**src/rtl/lector_colas_rr.sv**
```systemverilog
// Queue reader: turns arbiter grants into one-hot pops and buffers the returned words (grant-to-valid 2 cycles).
// Backpressure refuses grants via a credit check; optional per-queue served counters under LECTOR_COLAS_CONTADORES_EN.
module lector_colas_rr #(
  parameter int QUEUE_QUANTITY = 4,
  parameter int DATA_BITS      = 8,
  parameter int OUT_DEPTH      = 3
) (
  input  logic                                clk,
  input  logic                                rst,
  input  logic                                enb,
  input  logic [$clog2(QUEUE_QUANTITY)-1:0]   selector,
  input  logic                                selector_enb,
  input  logic [QUEUE_QUANTITY-1:0]           buf_empty,
  input  logic [QUEUE_QUANTITY*DATA_BITS-1:0] buf_data,
  output logic [QUEUE_QUANTITY-1:0]           pop,
  output logic [DATA_BITS-1:0]                data_out,
  output logic                                data_valid,
  input  logic                                out_ready,
`ifdef LECTOR_COLAS_CONTADORES_EN
  output logic [QUEUE_QUANTITY*16-1:0]        served_count,
`endif
  output logic                                grant_drop
);

  localparam int SEL_W = $clog2(QUEUE_QUANTITY);
  localparam int PTR_W = $clog2(OUT_DEPTH);
  localparam int OCC_W = $clog2(OUT_DEPTH + 1);

  typedef enum logic [1:0] {IDLE, RUN, FULL} state_t;

  state_t               state_q, state_d;
  logic [DATA_BITS-1:0] mem_q [OUT_DEPTH];
  logic [PTR_W-1:0]     head_q, head_d, tail_q, tail_d;
  logic [OCC_W-1:0]     occ_q, occ_d;
  logic                 inflight_q;
  logic [SEL_W-1:0]     sel_q;
  logic [DATA_BITS-1:0] data_out_q, data_out_d, cap_word;
  logic                 grant_drop_q;
  logic                 sel_ok, accept, cap, deq;

  function automatic logic [PTR_W-1:0] inc_ptr(input logic [PTR_W-1:0] p);
    return (p == PTR_W'(OUT_DEPTH - 1)) ? '0 : p + 1'b1;
  endfunction

  // FULL means occ + inflight has used every buffer slot, so it doubles as the credit check
  assign sel_ok   = {1'b0, selector} < (SEL_W + 1)'(QUEUE_QUANTITY);
  assign accept   = !rst & enb & selector_enb & sel_ok & !buf_empty[selector] & (state_q != FULL);
  assign cap      = inflight_q;
  assign cap_word = buf_data[sel_q*DATA_BITS +: DATA_BITS];
  assign deq      = (occ_q != '0) & out_ready;

  always_comb begin
    pop = '0;
    for (int i = 0; i < QUEUE_QUANTITY; i++) begin
      pop[i] = accept && (selector == SEL_W'(i));
    end
  end

  always_comb begin
    head_d     = deq ? inc_ptr(head_q) : head_q;
    tail_d     = cap ? inc_ptr(tail_q) : tail_q;
    occ_d      = occ_q + OCC_W'(cap) - OCC_W'(deq);
    data_out_d = data_out_q;
    // The new head may be the word landing this very edge
    if (occ_d != '0) begin
      data_out_d = (cap && (tail_q == head_d)) ? cap_word : mem_q[head_d];
    end
    if ((32'(occ_d) + 32'(accept)) == OUT_DEPTH) begin
      state_d = FULL;
    end else if ((occ_d == '0) && !accept) begin
      state_d = IDLE;
    end else begin
      state_d = RUN;
    end
  end

  always_ff @(posedge clk) begin
    if (rst) begin
      state_q      <= IDLE;
      head_q       <= '0;
      tail_q       <= '0;
      occ_q        <= '0;
      inflight_q   <= 1'b0;
      sel_q        <= '0;
      data_out_q   <= '0;
      grant_drop_q <= 1'b0;
    end else begin
      state_q      <= state_d;
      head_q       <= head_d;
      tail_q       <= tail_d;
      occ_q        <= occ_d;
      inflight_q   <= accept;
      data_out_q   <= data_out_d;
      grant_drop_q <= selector_enb & !accept;
      if (accept) sel_q <= selector;
      if (cap) mem_q[tail_q] <= cap_word;
    end
  end

`ifdef LECTOR_COLAS_CONTADORES_EN
  logic [QUEUE_QUANTITY*16-1:0] served_count_q;

  always_ff @(posedge clk) begin
    if (rst) begin
      served_count_q <= '0;
    end else begin
      for (int i = 0; i < QUEUE_QUANTITY; i++) begin
        if (pop[i]) served_count_q[i*16 +: 16] <= served_count_q[i*16 +: 16] + 16'd1;
      end
    end
  end

  assign served_count = served_count_q;
`endif

  assign data_out   = data_out_q;
  assign data_valid = (occ_q != '0);
  assign grant_drop = grant_drop_q;

endmodule

```
**config.mk**
```make
export PLATFORM = asap7
export DESIGN_NAME = lector_colas_rr
export DESIGN_NICKNAME = d
export VERILOG_FILES = /design/src/rtl/lector_colas_rr.sv
export SDC_FILE = /design/constraint.sdc
export NUM_CORES = 1
export LEC_CHECK = 0
export BUFFER_PORTS_ARGS = -buffer_cell BUFx2_ASAP7_75t_R
export CORE_AREA = 1.2 1.2 9.9 10.1
export CORNER = TC
export DETAILED_ROUTE_END_ITERATION = 12
export DIE_AREA = 0 0 11.1 11.3
export HOLD_SLACK_MARGIN = 8.0
export PLACE_DENSITY_LB_ADDON = 0.3
export SETUP_SLACK_MARGIN = 5.0
export SYNTH_ARGS = -nofsm -noshare
export SYNTH_HDL_FRONTEND = slang
export SYNTH_SLANG_ARGS = --single-unit
```
**constraint.sdc**
```tcl
# times in ps, capacitances in fF
create_clock -name clk -period 340 [get_ports clk]
set_input_delay 17 -clock clk [delete_from_list [all_inputs] [get_ports clk]]
set_output_delay 17 -clock clk [all_outputs]
set_load 0.5 [all_outputs]
```
Word level (Yosys, flattened, before mapping)
Memory sizes are Yosys's and may differ from the RTL's.
Cells that the tools add are included.
{ "classes": {"eq_ne": 8, "n_mux": 11, "order_cmp": 1, "addsub": 5, "n_shift": 1, "reduce_logical": 14, "n_bitwise": 6} }
{ "op_table": {"columns": ["op", "n"], "rows": [
  ["32-bit by 6-bit variable part select with 8-bit output", 1],
  ["2-bit == test, second input constant", 4],
  ["2-bit 2-to-1 mux", 4],
  ["8-bit 2-to-1 mux", 1],
  ["1-bit AND", 6],
  ["1-bit logical AND", 6],
  ["1-bit 2-to-1 mux", 5],
  ["2-bit by 1-bit adder with 2-bit output, second input constant", 2],
  ["2-bit zero test", 2],
  ["2-bit nonzero test", 2],
  ["2-bit by 1-bit adder with 3-bit output", 1],
  ["3-bit by 2-bit == test with 1-bit output, second input constant", 1],
  ["1-bit zero test", 3],
  ["2-bit by 3-bit < comparator with 1-bit output, second input constant", 1],
  ["2-bit by 1-bit adder with 2-bit output", 1],
  ["1-bit binary-select mux with 2-bit select", 1],
  ["2-bit by 1-bit == test with 1-bit output, second input constant", 1],
  ["2-bit == test", 1],
  ["2-bit inequality test, second input constant", 1],
  ["2-bit OR reduction", 1],
  ["2-bit by 1-bit subtractor with 2-bit output", 1]
]} }
{ "word_totals": {"wordCells": 56, "ramBits": 24, "out_inout_bits": 14, "mem_count": 1, "input_bits": 43, "reg_bits": 20} }
{ "memory_table": {"columns": ["memory", "words", "word_bits", "read_ports", "rd_ports_with_merged_regs", "wr", "line", "rtl"], "rows": [
  ["mem_q", 3, 8, 1, 0, 1, "32", "logic [DATA_BITS-1:0] mem_q [OUT_DEPTH];"]
]} }

Longest topological paths before layout
Gate-level depths: netlist of run 1.
{ "logic_depth": {"depth_word": 9, "ltp_mapped": 9} }

Least setup slack after synthesis of run 1
No wires, ideal clock.
{ "synth_path": {"path_kind": "reg2reg", "start": "register occ_q[0]", "end": "register data_out_q[0], in the netlist data_out[0]", "arrival_ps": 274.5, "setup_ps": 17.8, "path_buffers": 2, "period_less_slack_ps": 292.3, "stages_incl_launch_ff": 10, "slack_ps": 47.7, "cell_sequence": "DFFHQNx1 -> BUFx6f -> AND2x4 -> INVx5 -> NAND2x1 -> AO21x1 -> AO221x1 -> BUFx6f -> AND4x2 -> AO21x2"} }
{ "synth_between": {"elab_chain_len": 6} }
{ "synth_lines": {"columns": ["element", "line", "rtl"], "rows": [
  ["start: declaration", "34", "logic [OCC_W-1:0] occ_q, occ_d;"],
  ["start signal: assignment", "82", "occ_q <= '0;"],
  ["start signal: assignment", "91", "occ_q <= occ_d;"],
  ["2-bit nonzero test (*)", null, null],
  ["via data_valid", "17", "output logic data_valid,"],
  ["1-bit AND (*)", "50", "assign deq = (occ_q != '0) & out_ready;"],
  ["branches (longest 4 deep; another with memory read 3 x 8 bit)", null, null],
  ["end signal: assignment", "93", "data_out_q <= data_out_d;"],
  ["end: declaration", "37", "logic [DATA_BITS-1:0] data_out_q, data_out_d, cap_word;"]
]} }
Mark *: on every way through the listed nets, which the timed path passes.
A chain may end at the register's enable or synchronous reset.

Worst setup path after layout of run 1
{ "layout_path": {"start": "register head_q[1]", "end": "register data_out_q[7], in the netlist data_out[7]"} }
{ "layout_between": {"elab_chain_len": 6} }
{ "layout_lines": {"columns": ["element", "line", "rtl"], "rows": [
  ["start: declaration", "33", "logic [PTR_W-1:0] head_q, head_d, tail_q, tail_d;"],
  ["start signal: assignment", "80", "head_q <= '0;"],
  ["start signal: assignment", "89", "head_q <= head_d;"],
  ["2-bit by 1-bit adder with 2-bit output / 2-bit == test (equally long branches)", "42", "return (p == PTR_W'(OUT_DEPTH - 1)) ? '0 : p + 1'b1;"],
  ["2-bit 2-to-1 mux", "42", null],
  ["2-bit 2-to-1 mux (*)", "60", "head_d = deq ? inc_ptr(head_q) : head_q;"],
  ["branches (longest 2 deep; another with memory read 3 x 8 bit)", null, null],
  ["8-bit 2-to-1 mux (*)", "66", "data_out_d = (cap && (tail_q == head_d)) ? cap_word : mem_q[head_d];"]
]} }
Mark *: on every way between the ends.

==> results of run 1 <==
-- critical path, cell delays in order (launching register included) --
cell and delay, ps:
DFFHQNx1 88, INVx1 42, OR3x1 37, AO21x1 22
AO221x1 34, BUFx3 32, OAI22x1 17, AO21x2 22
-- layout make-up --
cell class / count / area, sq um
fill: 388 / 27.88
multi-input combinational: 236 / 23.68
sequential: 44 / 12.83
timing repair buffer: 73 / 5.468
inverter: 43 / 1.939
tap: 64 / 1.866
clock buffer: 8 / 0.9914
-- cells in the final DEF (no fill, tap or decap), types with 2 or more instances in the layout --
master / n
OAI22x1: 8
AOI21x1: 2
OR3x1: 34
OR2x2: 9
NAND2x1: 31
NOR2x1: 19
OR4x1: 5
OA21x2: 12
BUFx3: 10
OA211x2: 19
AND3x1: 16
AND2x2: 4
XNOR2x2: 2
XOR2x2: 2
INVx1: 42
AND4x1: 9
BUFx2: 69
DFFHQNx1: 44
AO21x1: 29
AND2x4: 2
OAI21x1: 18
AO21x2: 8
-- sequential cells by signal, indices dropped and copies added, names as in the netlist --
signal / cells
head_q: 2
tail_q: 2
state_q: 2
data_out: 8
mem_q: 24
sel_q: 2
grant_drop: 1
cap: 1
occ_q: 2
-- cell families (layout without fill, tap and decap cells) --
logic type	Yosys count	count (layout)	synth area share, %
AO/OA/AOI/OAI	101	101	27.57
XOR/XNOR	4	4	1.582
adder cells (fa/ha/maj)	1	1	0.3235
buffers and inverters	69	124	9.993
flip-flops	44	44	31.63
AND/OR/NAND/NOR	130	130	28.90
-- through the flow --
stage | utilization, % | worst slack, ps | cells | hold slack, ps
after floorplan | - | 47.67 | 349 | 19.57
after global placement | 60.64 | 47.55 | 453 | 38.44
after detailed placement | 60.64 | 41.56 | 453 | 38.94
after CTS | 62.66 | 38.53 | 468 | 14.41
after global routing | 62.66 | 27.79 | 468 | 13.04
final | 62.66 | 35.23 | 468 | 14.89
-- where the power goes --
group | switching [mW] | total [mW] | internal, mW
Sequential | 0.0139 | 0.190 | 0.176
Combinational | 0.0381 | 0.0840 | 0.0459
Clock | 0.0515 | 0.104 | 0.0522
Total | 0.103 | 0.377 | 0.274
-- Yosys cell counts, drive strengths merged --
| library cell | count | share of area, % |
|---|---|---|
| AND3 | 16 | 3.5 |
| XNOR2 | 2 | 0.79 |
| OR2 | 9 | 1.9 |
| AND4 | 10 | 2.6 |
| MAJ | 1 | 0.32 |
| AOI221 | 1 | 0.50 |
| OR4 | 5 | 1.3 |
| AOI211 | 1 | 0.43 |
| OA211 | 19 | 5.5 |
| OAI22 | 8 | 2.9 |
| OAI21 | 18 | 5.2 |
| NAND2 | 31 | 6.7 |
| OA33 | 1 | 0.36 |
| OA21 | 12 | 3.0 |
| AO21 | 37 | 8.3 |
| AOI21 | 2 | 0.58 |
| DFFHQN | 44 | 32 |
| BUF | 26 | 5.2 |
| XOR2 | 2 | 0.79 |
| OR3 | 34 | 7.3 |
| AND2 | 6 | 1.6 |
| OA31 | 1 | 0.54 |
| AO221 | 1 | 0.36 |
| INV | 43 | 4.8 |
| NOR2 | 19 | 4.1 |
-- metal layers --
layer / global-route usage, % / share of wire [%] / vias up
M7: 0 / 0 / -
M6: 0 / 0 / 0
M5: 1.795 / 2.1 / 0
M4: 4.399 / 12 / 20
M3: 15.97 / 47 / 194
M2: 16.61 / 38 / 1647
M1: - / - / 1303
-- worst max path at each step --
stage / startpoint / to / slack, ps / cells after the start
CTS: head_q[1] / data_out[5] / 39 / 7
global route: head_q[1] / data_out[5] / 28 / 7
detailed placement: head_q[1] / data_out[4] / 42 / 7
global placement: head_q[1] / data_out[6] / 48 / 7
floorplan: occ_q[0] / data_out[0] / 48 / 9
finish: head_q[1] / data_out[7] / 35 / 7
-- repair_timing --
item | in CTS | in global routing
hold buffers | 7 | 0
endpoints found under the setup margin | 0 | 0
hold endpoints to repair | 5 | 0
==> insert_results.sql, run 1 <==
INSERT INTO impl_metrics (metric_group, metric, value, unit) VALUES
('final_layout', 'final_nets', '446', ''),
('floorplanning', 'start_util', '54.34', '%'),
('timing', 'period_minus_slack', '304.8', 'ps'),
('power_and_ir_drop', 'power.density', '8070', 'mW/mm^2'),
('final_layout', 'drive_gt1_share', '35.64', '%'),
('clock_network', 'clock-root-buffer', 'BUFx2', ''),
('clock_network', 'clock_latency', '57', 'ps'),
('clock_network', 'post_cts_resized', '0', ''),
('timing', 'layout_worst_path_cycle_share', '89.64', '%'),
('setup_path', 'worstPathRequired', '386', 'ps'),
('clock_network', 'cts_tree', 'done', ''),
('run', 'drv.max_cap_violation_count', '0', ''),
('floorplanning', 'rows', '32', ''),
('timing', 'maxClockFrequency', '3281', 'MHz'),
('clock_network', 'clkSlewWorstSetupHoldPaths', '42', 'ps'),
('routing', 'finalWirelength', '796', 'um'),
('routing', 'detail_route.vias_per_cell', '6.761', ''),
('floorplanning', 'fp.dieArea', '125.4', 'sq um'),
('hold_path', 'whs_path_depth', '4', ''),
('clock_network', 'cts_buffer_depth', '2', ''),
('routing', 'first_iter_violations', '106', ''),
('timing', 'pins_over_their_slew_limit', '0', ''),
('synthesis', 'synth_sequential_area_ratio', '31.63', '%'),
('synthesis', 'synthesis.nets', '392', ''),
('final_layout', 'num_antenna_cells', '0', ''),
('setup_path', 'endpoint_of_the_lowest_slack_register_to_register_path', 'data_out[7]', ''),
('final_layout', 'synthToLayoutAreaGrowth', '15.31', '%'),
('placement', 'detailed_place_hpwl', '625.8', 'um'),
('power_and_ir_drop', 'p_leak', '44.48', 'nW'),
('timing', 'slew_headroom', '54.68', '%'),
('timing', 'setup_violations', '0', ''),
('setup_path', 'critical_path.max_fanout', '8', ''),
('synthesis', 'yosys_warnings', '1', ''),
('floorplanning', 'core_area', '74.65', 'sq um'),
('floorplanning', 'ios', '57', ''),
('routing', 'wl_per_cell', '1.701', 'um'),
('grt', 'globalRoute.totalOverflow', '0', ''),
('timing', 'final.setup.tns', '0', 'ps'),
('timing', 'tightest_slew', '145.0', 'ps'),
('setup_path', 'r2r_slack', '35', 'ps'),
('clock_network', 'numCtsBuffers', '5', ''),
('setup_path', 'timing.reg2reg.worst_path_depth', '7', ''),
('timing', 'worst_clock_skew', '6.078', 'ps'),
('outcome', 'outcome', 'finished, final reports clean', ''),
('grt', 'grt_pass1_vias', '2977', ''),
('setup_path', 'critical_path.startpoint_type', 'flop', ''),
('routing', 'drt_pre_antenna_iters', '4', ''),
('routing', 'm4RoutedLength', '98', 'um'),
('clock_network', 'cts_num_sinks', '44', ''),
('hold_path', 'holdCritStartpoint', 'selector[1]', ''),
('final_layout', 'layout.cell_area.non_filler', '46.77', 'sq um'),
('timing', 'rsz0062_at_grt', 'false', ''),
('grt', 'grt_max_degree', '25', ''),
('setup_path', 'crit_type', 'flop to flop', ''),
('placement', 'portBuffers', '56', ''),
('routing', 'wl_m3', '374', 'um'),
('synthesis', 'synthesis.instances', '349', ''),
('grt', 'gr-usage-all-layers', '7.976', '%'),
('power_and_ir_drop', 'p_total', '0.3775', 'mW'),
('placement', 'post_dp_cell_area', '45.27', 'sq um'),
('routing', 'm2_length', '306', 'um'),
('routing', 'num_vias', '3164', ''),
('timing', 'report.final.hold_viol_count', '0', ''),
('clock_network', 'cts_max_level', '2', ''),
('setup_path', 'data_arrival_time_of_the_worst_path', '351', 'ps'),
('setup_path', 'worst_r2r_startpoint', 'head_q[1]', ''),
('power_and_ir_drop', 'peakVddDrop', '2091', 'uV'),
('synthesis', 'synth_area_per_cell', '0.1162', 'sq um'),
('floorplanning', 'chipHeight', '11.30', 'um'),
('floorplanning', 'die_w', '11.10', 'um'),
('hold_path', 'timing.hold.worst_endpoint', 'sel_q[1]', ''),
('synthesis', 'yosys.cell_types.count', '30', ''),
('hold_path', 'hold_path_class', 'primary input to flop', ''),
('clock_network', 'post-cts-setup-buffer-count', '0', ''),
('synthesis', 'syn_area', '40.56', 'sq um'),
('synthesis', 'synth-seq-cells', '44', ''),
('grt', 'grt_first_pass_wirelength', '1317', 'um'),
('routing', 'drt.antenna.violating_nets', '0', ''),
('placement', 'final_gp_congestion', '0.5437', ''),
('setup_path', 'end_kind', 'flop', ''),
('routing', 'drt_drc_violations_left', '0', '');
(Power assumes the default switching activity.)
==> run 2, diff against run 1 <==
CORE_AREA = 1.2 1.2 9.8 10   (was 1.2 1.2 9.9 10.1)
DIE_AREA = 0 0 11 11.2   (was 0 0 11.1 11.3)
REMOVE_ABC_BUFFERS = 1   (was default)
==> run 2 against run 1 <==
Net effect: final cell count decreased by 0.21%; sequential share of layout area is 0.24 points higher; register-to-register slack better by 4 ps.
==> insert_results.sql, run 2 (synthesis results as in run 1) <==
INSERT INTO impl_metrics (metric_group, metric, value, unit) VALUES
('routing', 'first_iter_violations', '68', ''),
('power_and_ir_drop', 'p_total', '0.3503', 'mW'),
('setup_path', 'path_cells', 'INVx1, NAND2x1, NAND2x1, OA211x2, AOI21x1, AO21x2', ''),
('final_layout', 'drive_gt1_share', '35.48', '%'),
('routing', 'detail_route.vias_per_cell', '6.852', ''),
('routing', 'wl_per_cell', '1.675', 'um'),
('clock_network', 'clock_latency', '58', 'ps'),
('final_layout', 'fin_util', '62.90', '%'),
('floorplanning', 'fp.dieArea', '123.2', 'sq um'),
('routing', 'drt_pre_antenna_iters', '4', ''),
('power_and_ir_drop', 'peakVddDrop', '2148', 'uV'),
('final_layout', 'final_nets', '445', ''),
('setup_path', 'end_kind', 'flop', ''),
('placement', 'final_gp_congestion', '0.5690', ''),
('routing', 'drt.antenna.violating_nets', '0', ''),
('clock_network', 'cts_tree', 'done', ''),
('timing', 'rsz0062_at_grt', 'false', ''),
('timing', 'layout_worst_path_cycle_share', '88.45', '%'),
('setup_path', 'worstPathRequired', '386', 'ps'),
('clock_network', 'post-cts-setup-buffer-count', '0', ''),
('grt', 'grt_max_degree', '25', ''),
('power_and_ir_drop', 'p_leak', '43.75', 'nW'),
('timing', 'report.final.hold_viol_count', '0', ''),
('timing', 'worst_clock_skew', '6.270', 'ps'),
('routing', 'finalWirelength', '782', 'um'),
('final_layout', 'mostFrequentLayoutCells', '67 x BUFx2, 44 x DFFHQNx1, 42 x INVx1, 34 x OR3x1, 31 x NAND2x1', ''),
('placement', 'placed_cells_incl_taps', '453', ''),
('clock_network', 'clock-root-buffer', 'BUFx2', ''),
('setup_path', 'critical_path.startpoint_type', 'flop', ''),
('floorplanning', 'die_w', '11', 'um'),
('grt', 'gr-usage-all-layers', '7.858', '%'),
('grt', 'globalRoute.totalOverflow', '0', ''),
('final_layout', 'max_flop_register', 'mem_q', ''),
('floorplanning', 'core_area', '73.72', 'sq um'),
('setup_path', 'r2r_slack', '39', 'ps'),
('floorplanning', 'start_util', '55.02', '%'),
('hold_path', 'hold_path_class', 'primary input to flop', ''),
('clock_network', 'holdBufCountCts', '5', ''),
('final_layout', 'synthToLayoutAreaGrowth', '14.31', '%'),
('power_and_ir_drop', 'power.density', '7556', 'mW/mm^2'),
('setup_path', 'maximum_single_stage_delay_on_the_critical_path', '84', 'ps'),
('run', 'drv.max_cap_violation_count', '0', ''),
('outcome', 'outcome', 'finished, final reports clean', ''),
('final_layout', 'largest_reg_flops', '24', ''),
('clock_network', 'numCtsBuffers', '5', ''),
('timing', 'period_minus_slack', '300.7', 'ps'),
('clock_network', 'cts_buffer_depth', '2', ''),
('routing', 'drt_drc_violations_left', '0', ''),
('timing', 'slew_headroom', '51.90', '%'),
('routing', 'num_vias', '3200', ''),
('setup_path', 'crit_path_slowest_cell', 'DFFHQNx1', ''),
('final_layout', 'fin_cells', '467', ''),
('grt', 'grt_pass1_vias', '2909', ''),
('placement', 'detailed_place_hpwl', '602.8', 'um'),
('floorplanning', 'chipHeight', '11.20', 'um'),
('setup_path', 'data_arrival_time_of_the_worst_path', '347', 'ps'),
('timing', 'tightest_slew', '153.9', 'ps'),
('timing', 'hold_ws', '12.17', 'ps'),
('clock_network', 'cts_num_sinks', '44', ''),
('timing', 'setup_violations', '0', ''),
('grt', 'grt_first_pass_wirelength', '1284', 'um'),
('setup_path', 'crit_path_frequent_cell', 'NAND2x1', ''),
('timing', 'pins_over_their_slew_limit', '0', ''),
('floorplanning', 'ios', '57', ''),
('final_layout', 'layout.cells.most_common', 'BUFx2', ''),
('setup_path', 'critical_path.max_fanout', '13', ''),
('setup_path', 'crit_type', 'flop to flop', ''),
('clock_network', 'clkSlewWorstSetupHoldPaths', '46', 'ps'),
('floorplanning', 'rows', '32', ''),
('timing', 'maxClockFrequency', '3325', 'MHz'),
('placement', 'portBuffers', '56', ''),
('clock_network', 'post_cts_resized', '0', ''),
('final_layout', 'num_antenna_cells', '0', ''),
('clock_network', 'cts_max_level', '2', '');
==> run 2: critical path: cells and delay by family (launching register included) <==
| kind | cells | cell delay [ps] |
|---|---|---|
| buf+inv | 1 | 38 |
| flops | 1 | 84 |
| compound gates | 3 | 80 |
| simple gates | 2 | 85 |
==> run 2: per-stage QoR <==
step           area, sq um  setup TNS (ps)  worst slack [ps]
2_1_floorplan        38.45          -62.10            -9.741
3_3_place_gp         45.27               0             58.36
3_5_place_dp         45.27               0             50.66
4_1_cts              46.29               0             45.93
5_1_grt              46.36               0             29.94
6_report             46.36               0             39.29
==> run 2: final timing paths <==
path | startpoint | endpoint | cells past startpoint
worst max-delay path | head_q[0] | data_out[7] | 6
worst max register to register | head_q[0] | data_out[7] | 6
worst min register to register | mem_q[2][0] | mem_q[2][0] | 2
worst min-delay path | rst | head_q[1] | 4
==> run 2: power breakdown <==
part | total, mW | internal (mW) | leakage, nW | switching, mW
Sequential | 0.190 | 0.176 | 9.67 | 0.0137
Combinational | 0.0836 | 0.0458 | 33.4 | 0.0377
Clock | 0.0772 | 0.0236 | 0.682 | 0.0536
==> run 2: metal layers <==
layer | wire [um] | share of wire [%] | track usage (%)
M2 | 303 | 39 | 16.96
M3 | 362 | 46 | 15.33
M4 | 83 | 11 | 3.036
M5 | 32 | 4.1 | 2.999
M6 | 0 | 0 | 0
M7 | 0 | 0 | 0
==> run 2: layout make-up <==
class | instances | area, sq um
flip-flops and latches | 44 | 12.83
multi-input cells | 236 | 23.68
repair buffers | 72 | 5.395
inverters | 43 | 1.939
well taps | 64 | 1.866
clock inverters | 2 | 0.1750
clock buffers | 6 | 0.4811
fillers | 412 | 27.35
==> run 3, diff against run 2 <==
CORE_AREA = 1.2 1.2 10.4 10.6   (was 1.2 1.2 9.8 10)
DIE_AREA = 0 0 11.6 11.8   (was 0 0 11 11.2)
==> run 3 against run 2 <==
Net effect: first-iteration DRC count grew 12%; cell area grew 1.2%; core utilization shrank 6.9 points; critical path type unchanged; largest cell class unchanged.
==> insert_results.sql, run 3 (synthesis results as in run 1) <==
INSERT INTO impl_metrics (metric_group, metric, value, unit) VALUES
('timing', 'layout_worst_path_cycle_share', '89.44', '%'),
('routing', 'wl_m3', '389', 'um'),
('run', 'drv.max_cap_violation_count', '0', ''),
('final_layout', 'fin_util', '55.99', '%'),
('placement', 'post_dp_cell_area', '45.39', 'sq um'),
('routing', 'drt.antenna.violating_nets', '0', ''),
('setup_path', 'worst-path-stages', '7', ''),
('routing', 'wl_per_cell', '1.745', 'um'),
('final_layout', 'layout.cell_area.non_filler', '46.90', 'sq um'),
('timing', 'period_minus_slack', '304.1', 'ps'),
('setup_path', 'crit_path_slowest_cell', 'DFFHQNx1', ''),
('clock_network', 'cts_max_level', '2', ''),
('final_layout', 'drive_gt1_share', '35.48', '%'),
('setup_path', 'critical_path.max_fanout', '8', ''),
('power_and_ir_drop', 'p_leak', '44.58', 'nW'),
('outcome', 'outcome', 'finished, final reports clean', ''),
('floorplanning', 'chipHeight', '11.80', 'um'),
('timing', 'worst_clock_skew', '6.177', 'ps'),
('final_layout', 'layout.cells.most_common', 'BUFx2', ''),
('floorplanning', 'start_util', '48.42', '%'),
('clock_network', 'cts_buffer_depth', '2', ''),
('setup_path', 'end_kind', 'flop', ''),
('routing', 'm2_length', '321', 'um'),
('timing', 'setup_violations', '0', ''),
('final_layout', 'fin_cells', '471', ''),
('clock_network', 'post_cts_resized', '0', ''),
('timing', 'timing.final.ws_setup', '35.92', 'ps'),
('timing', 'pins_over_their_slew_limit', '0', ''),
('setup_path', 'critical_path.endpoint', 'data_out[3]', ''),
('setup_path', 'timing.reg2reg.worst_path_depth', '7', ''),
('setup_path', 'crit_type', 'flop to flop', ''),
('clock_network', 'clock-root-buffer', 'BUFx2', ''),
('setup_path', 'data_arrival_time_of_the_worst_path', '350', 'ps'),
('setup_path', 'worstPathRequired', '385', 'ps'),
('final_layout', 'multi_input_comb_area', '23.68', 'sq um'),
('setup_path', 'maximum_single_stage_delay_on_the_critical_path', '88', 'ps'),
('setup_path', 'r2r_slack', '36', 'ps'),
('setup_path', 'critical-path-top-delay-family', 'compound AO/OA/AOI/OAI gates', ''),
('timing', 'tightest_slew', '154.3', 'ps'),
('grt', 'globalRoute.totalOverflow', '0', ''),
('final_layout', 'largest_reg_flops', '24', ''),
('final_layout', 'num_antenna_cells', '0', ''),
('setup_path', 'endpoint_of_the_lowest_slack_register_to_register_path', 'data_out[3]', ''),
('routing', 'm4RoutedLength', '89', 'um'),
('floorplanning', 'fp.dieArea', '136.9', 'sq um'),
('setup_path', 'path_cells', 'INVx1, OR3x1, AO21x1, AO221x1, BUFx3, OAI22x1, AO21x2', ''),
('setup_path', 'worst_r2r_startpoint', 'head_q[1]', ''),
('timing', 'hold_ws', '10.36', 'ps'),
('timing', 'rsz0062_at_grt', 'false', ''),
('clock_network', 'cts_num_sinks', '44', ''),
('power_and_ir_drop', 'p_total', '0.3817', 'mW'),
('placement', 'dp_worst_setup_slack', '42.68', 'ps'),
('timing', 'final.setup.tns', '0', 'ps'),
('timing', 'slew_headroom', '51.79', '%'),
('placement', 'final_gp_congestion', '0.5475', ''),
('final_layout', 'synthToLayoutAreaGrowth', '15.64', '%'),
('clock_network', 'clkSlewWorstSetupHoldPaths', '41', 'ps'),
('placement', 'placed_cells_incl_taps', '457', ''),
('floorplanning', 'rows', '34', ''),
('final_layout', 'nFillCells', '467', ''),
('clock_network', 'cts_tree', 'done', ''),
('floorplanning', 'die_w', '11.60', 'um'),
('routing', 'drt_drc_violations_left', '0', ''),
('routing', 'drt_pre_antenna_iters', '4', ''),
('floorplanning', 'core_area', '83.78', 'sq um'),
('timing', 'maxClockFrequency', '3289', 'MHz'),
('power_and_ir_drop', 'power.density', '8137', 'mW/mm^2'),
('clock_network', 'post-cts-setup-buffer-count', '0', ''),
('setup_path', 'critical_path.startpoint_type', 'flop', ''),
('setup_path', 'timing.critical_path.buf_inv', '2', ''),
('grt', 'grt_first_pass_wirelength', '1336', 'um'),
('floorplanning', 'ios', '57', ''),
('timing', 'report.final.hold_viol_count', '0', ''),
('routing', 'first_iter_violations', '76', ''),
('grt', 'grt_pass1_vias', '2920', ''),
('grt', 'grt_max_degree', '25', ''),
('clock_network', 'clock_latency', '57', 'ps'),
('placement', 'detailed_place_hpwl', '631.7', 'um'),
('final_layout', 'final_nets', '446', ''),
('final_layout', 'mostFrequentLayoutCells', '68 x BUFx2, 44 x DFFHQNx1, 42 x INVx1, 34 x OR3x1, 31 x NAND2x1', ''),
('placement', 'portBuffers', '56', ''),
('clock_network', 'numCtsBuffers', '5', ''),
('routing', 'detail_route.vias_per_cell', '6.766', ''),
('routing', 'finalWirelength', '822', 'um'),
('routing', 'num_vias', '3187', ''),
('setup_path', 'crit_start', 'head_q[1]', ''),
('final_layout', 'max_flop_register', 'mem_q', ''),
('power_and_ir_drop', 'peakVddDrop', '2039', 'uV'),
('hold_path', 'hold_path_class', 'primary input to flop', ''),
('grt', 'gr-usage-all-layers', '7.320', '%'),
('final_layout', 'layout.area.seq', '12.83', 'sq um');
==> run 3: worst min path at each step <==
stage                 start         end  slack, ps  depth (start not counted)
2_1_floorplan           rst   head_q[1]         14                          1
3_3_place_gp   selector_enb  grant_drop         39                          2
3_5_place_dp   selector_enb  grant_drop         39                          2
4_1_cts                 enb         cap          9                          2
5_1_grt                 enb         cap          8                          2
6_report                enb         cap         10                          2
==> run 3: cell type report <==
class	instances	share of cell area, %
flip-flops and latches	44	27.35
inverters	43	4.134
well taps	68	4.228
multi-input cells	236	50.48
repair buffers	73	11.66
clock buffers	7	2.145
==> run 3: power by group <==
part | switching [mW] | total [mW] | internal [mW]
combinational | 0.0376 | 0.0835 | 0.0459
sequential | 0.0140 | 0.190 | 0.176
clock | 0.0518 | 0.108 | 0.0564
==> run 3: metal layers <==
| metal | track usage (%) | part of all wire [%] | vias to the layer above |
|---|---|---|---|
| M5 | 1.824 | 2.6 | 0 |
| M7 | 0 | 0 | - |
| M3 | 14.51 | 47 | 181 |
| M6 | 0 | 0 | 0 |
| M2 | 16.21 | 39 | 1681 |
| M1 | - | - | 1302 |
| M4 | 3.125 | 11 | 23 |
==> run 3: timing repair <==
| action | in CTS | in global routing |
|---|---|---|
| hold buffers | 7 | 0 |
| setup endpoints to repair | 0 | 0 |
| hold endpoints to repair | 4 | 0 |
